## src/rtl/fwd_hazard_unit.sv

```systemverilog
// Operand forwarding (M, W, retired-write history) and load-use stall control
// for the E stage of the five-stage pipeline.
module fwd_hazard_unit #(
  parameter int unsigned DATA_W     = 32,
  parameter int unsigned REG_AW     = 5,
  parameter int unsigned NUM_SRC    = 2,
  parameter int unsigned HIST_DEPTH = 1,
  parameter int unsigned CNT_W      = 16
) (
  input  logic                        Clk,
  input  logic                        Reset,
  input  logic [NUM_SRC*REG_AW-1:0]   SrcRegE,
  input  logic [NUM_SRC*DATA_W-1:0]   ReadSrcE,
  input  logic [NUM_SRC*REG_AW-1:0]   SrcRegD,
  input  logic [NUM_SRC-1:0]          SrcUsedD,
  input  logic                        RegWriteE,
  input  logic                        MemToRegE,
  input  logic [REG_AW-1:0]           WriteRegE,
  input  logic                        RegWriteM,
  input  logic [REG_AW-1:0]           WriteRegM,
  input  logic [DATA_W-1:0]           ALUOutM,
  input  logic                        RegWriteW,
  input  logic [REG_AW-1:0]           WriteRegW,
  input  logic [DATA_W-1:0]           ResultW,
  output logic [NUM_SRC*DATA_W-1:0]   SrcE,
  output logic [NUM_SRC*2-1:0]        FwdSel,
  output logic                        StallF,
  output logic                        StallD,
  output logic                        FlushE,
  output logic [CNT_W-1:0]            StallCnt
);

  typedef struct packed {
    logic              valid;
    logic [REG_AW-1:0] regNum;
    logic [DATA_W-1:0] data;
  } histEntry_t;

  typedef enum logic {RUN, BUBBLE} state_t;

  histEntry_t hist [HIST_DEPTH];
  state_t     state;
  state_t     stateNext;
  logic       loadUseHazard;

  // Retired-write history: shifts every cycle, stalls do not freeze it
  always_ff @(posedge Clk) begin
    if (Reset) begin
      for (int k = 0; k < int'(HIST_DEPTH); k++) begin
        hist[k] <= '0;
      end
    end else begin
      hist[0] <= '{valid:  RegWriteW && (WriteRegW != '0),
                   regNum: WriteRegW,
                   data:   ResultW};
      for (int k = 1; k < int'(HIST_DEPTH); k++) begin
        hist[k] <= hist[k-1];
      end
    end
  end

  // Per-source forwarding, youngest producer wins
  always_comb begin
    SrcE   = '0;
    FwdSel = '0;
    for (int i = 0; i < int'(NUM_SRC); i++) begin
      SrcE[i*DATA_W +: DATA_W] = ReadSrcE[i*DATA_W +: DATA_W];
      FwdSel[i*2 +: 2]         = 2'b00;
      if (SrcRegE[i*REG_AW +: REG_AW] != '0) begin
        if (RegWriteM && (WriteRegM == SrcRegE[i*REG_AW +: REG_AW])) begin
          SrcE[i*DATA_W +: DATA_W] = ALUOutM;
          FwdSel[i*2 +: 2]         = 2'b01;
        end else if (RegWriteW && (WriteRegW == SrcRegE[i*REG_AW +: REG_AW])) begin
          SrcE[i*DATA_W +: DATA_W] = ResultW;
          FwdSel[i*2 +: 2]         = 2'b10;
        end else begin
          // Scan oldest to youngest so the lowest matching index is left standing
          for (int k = int'(HIST_DEPTH) - 1; k >= 0; k--) begin
            if (hist[k].valid && (hist[k].regNum == SrcRegE[i*REG_AW +: REG_AW])) begin
              SrcE[i*DATA_W +: DATA_W] = hist[k].data;
              FwdSel[i*2 +: 2]         = 2'b11;
            end
          end
        end
      end
    end
  end

  // Load in E whose destination is read by the instruction in D
  always_comb begin
    loadUseHazard = 1'b0;
    if (RegWriteE && MemToRegE && (WriteRegE != '0)) begin
      for (int i = 0; i < int'(NUM_SRC); i++) begin
        if (SrcUsedD[i] && (SrcRegD[i*REG_AW +: REG_AW] == WriteRegE)) begin
          loadUseHazard = 1'b1;
        end
      end
    end
  end

  always_ff @(posedge Clk) begin
    if (Reset) begin
      state <= RUN;
    end else begin
      state <= stateNext;
    end
  end

  always_comb begin
    stateNext = state;
    case (state)
      RUN:     if (loadUseHazard) stateNext = BUBBLE;
      BUBBLE:  stateNext = RUN;
      default: stateNext = RUN;
    endcase
  end

  always_comb begin
    StallF = 1'b0;
    StallD = 1'b0;
    FlushE = 1'b0;
    if (!Reset && (state == RUN) && loadUseHazard) begin
      StallF = 1'b1;
      StallD = 1'b1;
      FlushE = 1'b1;
    end
  end

  always_ff @(posedge Clk) begin
    if (Reset) begin
      StallCnt <= '0;
    end else if (StallD && (StallCnt != {CNT_W{1'b1}})) begin
      StallCnt <= StallCnt + CNT_W'(1);
    end
  end

endmodule

```

## config.mk

```make
export PLATFORM = asap7
export DESIGN_NAME = fwd_hazard_unit
export DESIGN_NICKNAME = d
export VERILOG_FILES = /design/src/rtl/fwd_hazard_unit.sv
export SDC_FILE = /design/constraint.sdc
export NUM_CORES = 1
export LEC_CHECK = 0
export CAP_MARGIN = 20
export CORE_MARGIN = 0.5
export CORE_UTILIZATION = 54
export CORNER = TC
export CTS_CLUSTER_SIZE = 12
export DETAILED_ROUTE_END_ITERATION = 10
export DONT_BUFFER_PORTS = 1
export PLACE_DENSITY = 0.72
export SETUP_SLACK_MARGIN = 10.0
export SYNTH_ARGS = -nofsm -noshare
export SYNTH_HDL_FRONTEND = slang
export SYNTH_SLANG_ARGS = --single-unit
```

## constraint.sdc

```tcl
# times in ps, capacitances in fF
create_clock -name Clk -period 460 [get_ports Clk]
set_input_delay 92 -clock Clk [delete_from_list [all_inputs] [get_ports Clk]]
set_output_delay 92 -clock Clk [all_outputs]
set_load 3 [all_outputs]
```

==> run metrics <==
CTS tree done; final hold vios 0; CTS clock-pin slew for the worst setup and hold paths 35 ps; cell mode on critical path AO32x1; critical path cell sequence BUFx3 > NAND2x1 > AND5x2 > AO32x1 > OAI21x1 > BUFx6f > AO32x1; area occupied by multi-input gates 46.1 sq um; CP max FO 16; Synth top area share 23.2%; first-pass GRT wire length 2.61 mm; P per Cell Area 4530 nW/um^2; largest net degree at the start of global routing 50; Worst Max-Slew Pin Slew 119 ps; ratio of cells with drive above 1 in the final layout 37.2%; register area share after synthesis 23.2%; PortBufs 0; Antenna Violating Nets Remaining 0; RSZ-0062 raised after global routing yes; end-of-flow core utilization 57.2%; Die X 12.3 um; Skew-Pair Late Insertion Delay 63 ps; Die Span Y 12.3 um; Final Instance Area 71.2 sq um; Max VDD drop 0.00246 V; Internal 232 uW; clock network power share 29.3%; Max Cap Violations 0; die area 152 sq um; via count 5882; Seq pwr share 45.2%; # rows 41; cell taking the most area after synthesis DFFHQNx1; switching share of power 28.0%; Mapped Nets 741; H-tree levels 2; TritonRoute pass-1 iters 4; Initial Util 55.6%; ANT cells 0; area of the mapped netlist 69.1 sq um; P_leak 63.6 nW; period utilisation layout 97.1%; Fillers 670; Worst Skew 6.64 ps; Placeable Area 124 sq um; final worst path period need 446 ps; commonest cells in the netlist OR2x2 (68), AO32x1 (67), AO221x1 (64), INVx1 (59), DFFHQNx1 (55); Routed WL 1.83 mm; Async S/R FF share, synth 0%; Rel. slew slack 62.9%; CP max stage cell DFFHQNx2; combinational share of power 25.4%; final setup fails 0; vias per cell 9.29; Mapped Cells 570; critical path data required time 368 ps; Max Freq 2240 MHz; io pins 258; post-synthesis cell type count 36; Area Overhead vs Synth 3.02%; GPL Wtd Cong 0.573; most frequent cell after synthesis OR2x2; top post-synthesis cells by area DFFHQNx1 (23%), AO221x1 (14%), AO32x1 (11%), OR2x2 (8.6%), AND2x2 (5.8%); Worst EP arrival 354 ps; wire length per cell 2.90 um; vias in the first global route 5325; fin. max-slew vios 0; # DRC 0; total gr overflow 0; crit path kind reg -> out; initial DRC count 175; placed cell area 67.9 sq um; average size of a mapped cell 0.121 sq um; FF/Latch Area 16.1 sq um; root buffer cell BUFx4; clk sink count 55; layout net count 721; Bufs on Longest Clock Path 2; sw power 90.4 uW; HPWL Detailed 1.31 mm; Top FF cell, synth DFFHQNx1; element type at the critical path start flop; CP Capture Type output pin; Yosys reg bits 55; final setup TNS 0 ps; status completed; CP peak stage delay 78 ps; Hold Path Class in -> reg; warning count from the yosys run 1; gr usage total 13.3%; CTS Buf Count 5
layer usage:
| layer | GRT usage [%] | vias to the layer above | routed length, um |
|---|---|---|---|
| M1 | - | 2114 | - |
| M2 | 26.8 | 3014 | 583 |
| M3 | 26.5 | 612 | 822 |
| M4 | 7.35 | 142 | 306 |
| M5 | 4.61 | 0 | 122 |
| M6 | 0 | 0 | 0 |
| M7 | 0 | - | 0 |
worst max-delay path: cells and delay by family, from the launching register on:
kind,cells,cell delay (ps)
compound gates,3,105
buf+inv,2,52
flops,1,78
simple gates,2,50
what timing repair did:
action | in CTS | in global routing
endpoints found under the setup margin | 60 | 49
pin swaps | 3 | 17
gates cloned | 2 | 5
hold buffers | 0 | 0
resized for setup | 2 | 10
setup buffers | 4 | 5
cell families (layout without fill, tap and decap cells):
logic type	after synthesis	after routing	synth area share [%]
flops	55	55	23.2
simple gates	183	183	24.6
xor+xnor	34	34	7.93
compound gates	182	185	33.4
buf+inv	116	94	10.8
power by group through the flow:
stage,Clock (mW),Sequential (mW),Combinational (mW)
2_1_floorplan,0,0.152,0.0763
3_3_place_gp,0,0.152,0.0769
3_5_place_dp,0,0.152,0.0778
4_1_cts,0.0955,0.146,0.0797
5_1_grt,0.0989,0.146,0.0848
6_report,0.0947,0.146,0.0821
path summary, 6_finish.rpt:
kind	start	to	slack [ps]	depth (start not counted)
max	hist[0][35]	SrcE[4]	14	7
min	Reset	StallCnt[15]	21	1
max reg2reg	StallCnt[1]	StallCnt[5]	143	5
min reg2reg	StallCnt[15]	StallCnt[15]	56	1
cell usage in the layout (no fill, tap or decap), types with 11 or more instances in the layout:
cell and count:
AO221x1 64, AO21x1 13, OR2x2 68, AND2x2 46, NAND2x1 11, BUFx3 18
XNOR2x2 24, DFFHQNx1 54, AO32x1 67, INVx1 59, AND3x1 13
state kept, by name (all words and copies together) (netlist names):
| register | flops |
|---|---|
| StallCnt | 16 |
| hist | 38 |
| state | 1 |
area by class of cell:
class                   count  share of cell area, %
repair buffers             27                   4.01
flip-flops and latches     55                   22.6
clock buffers               8                   1.66
well taps                  82                   3.36
inverters                  59                   3.63
multi-input cells         402                   64.8
metrics by stage:
stage	instances	power [mW]	setup WS (ps)	hold WS [ps]
floorplan	570	0.228	49.6	52.7
global placement	609	0.229	39.0	55.4
detailed placement	609	0.230	34.2	55.8
CTS	623	0.321	9.23	19.2
global route	633	0.330	7.97	18.0
finish	633	0.323	13.6	21.0
Power figures use the tool's default switching activity.
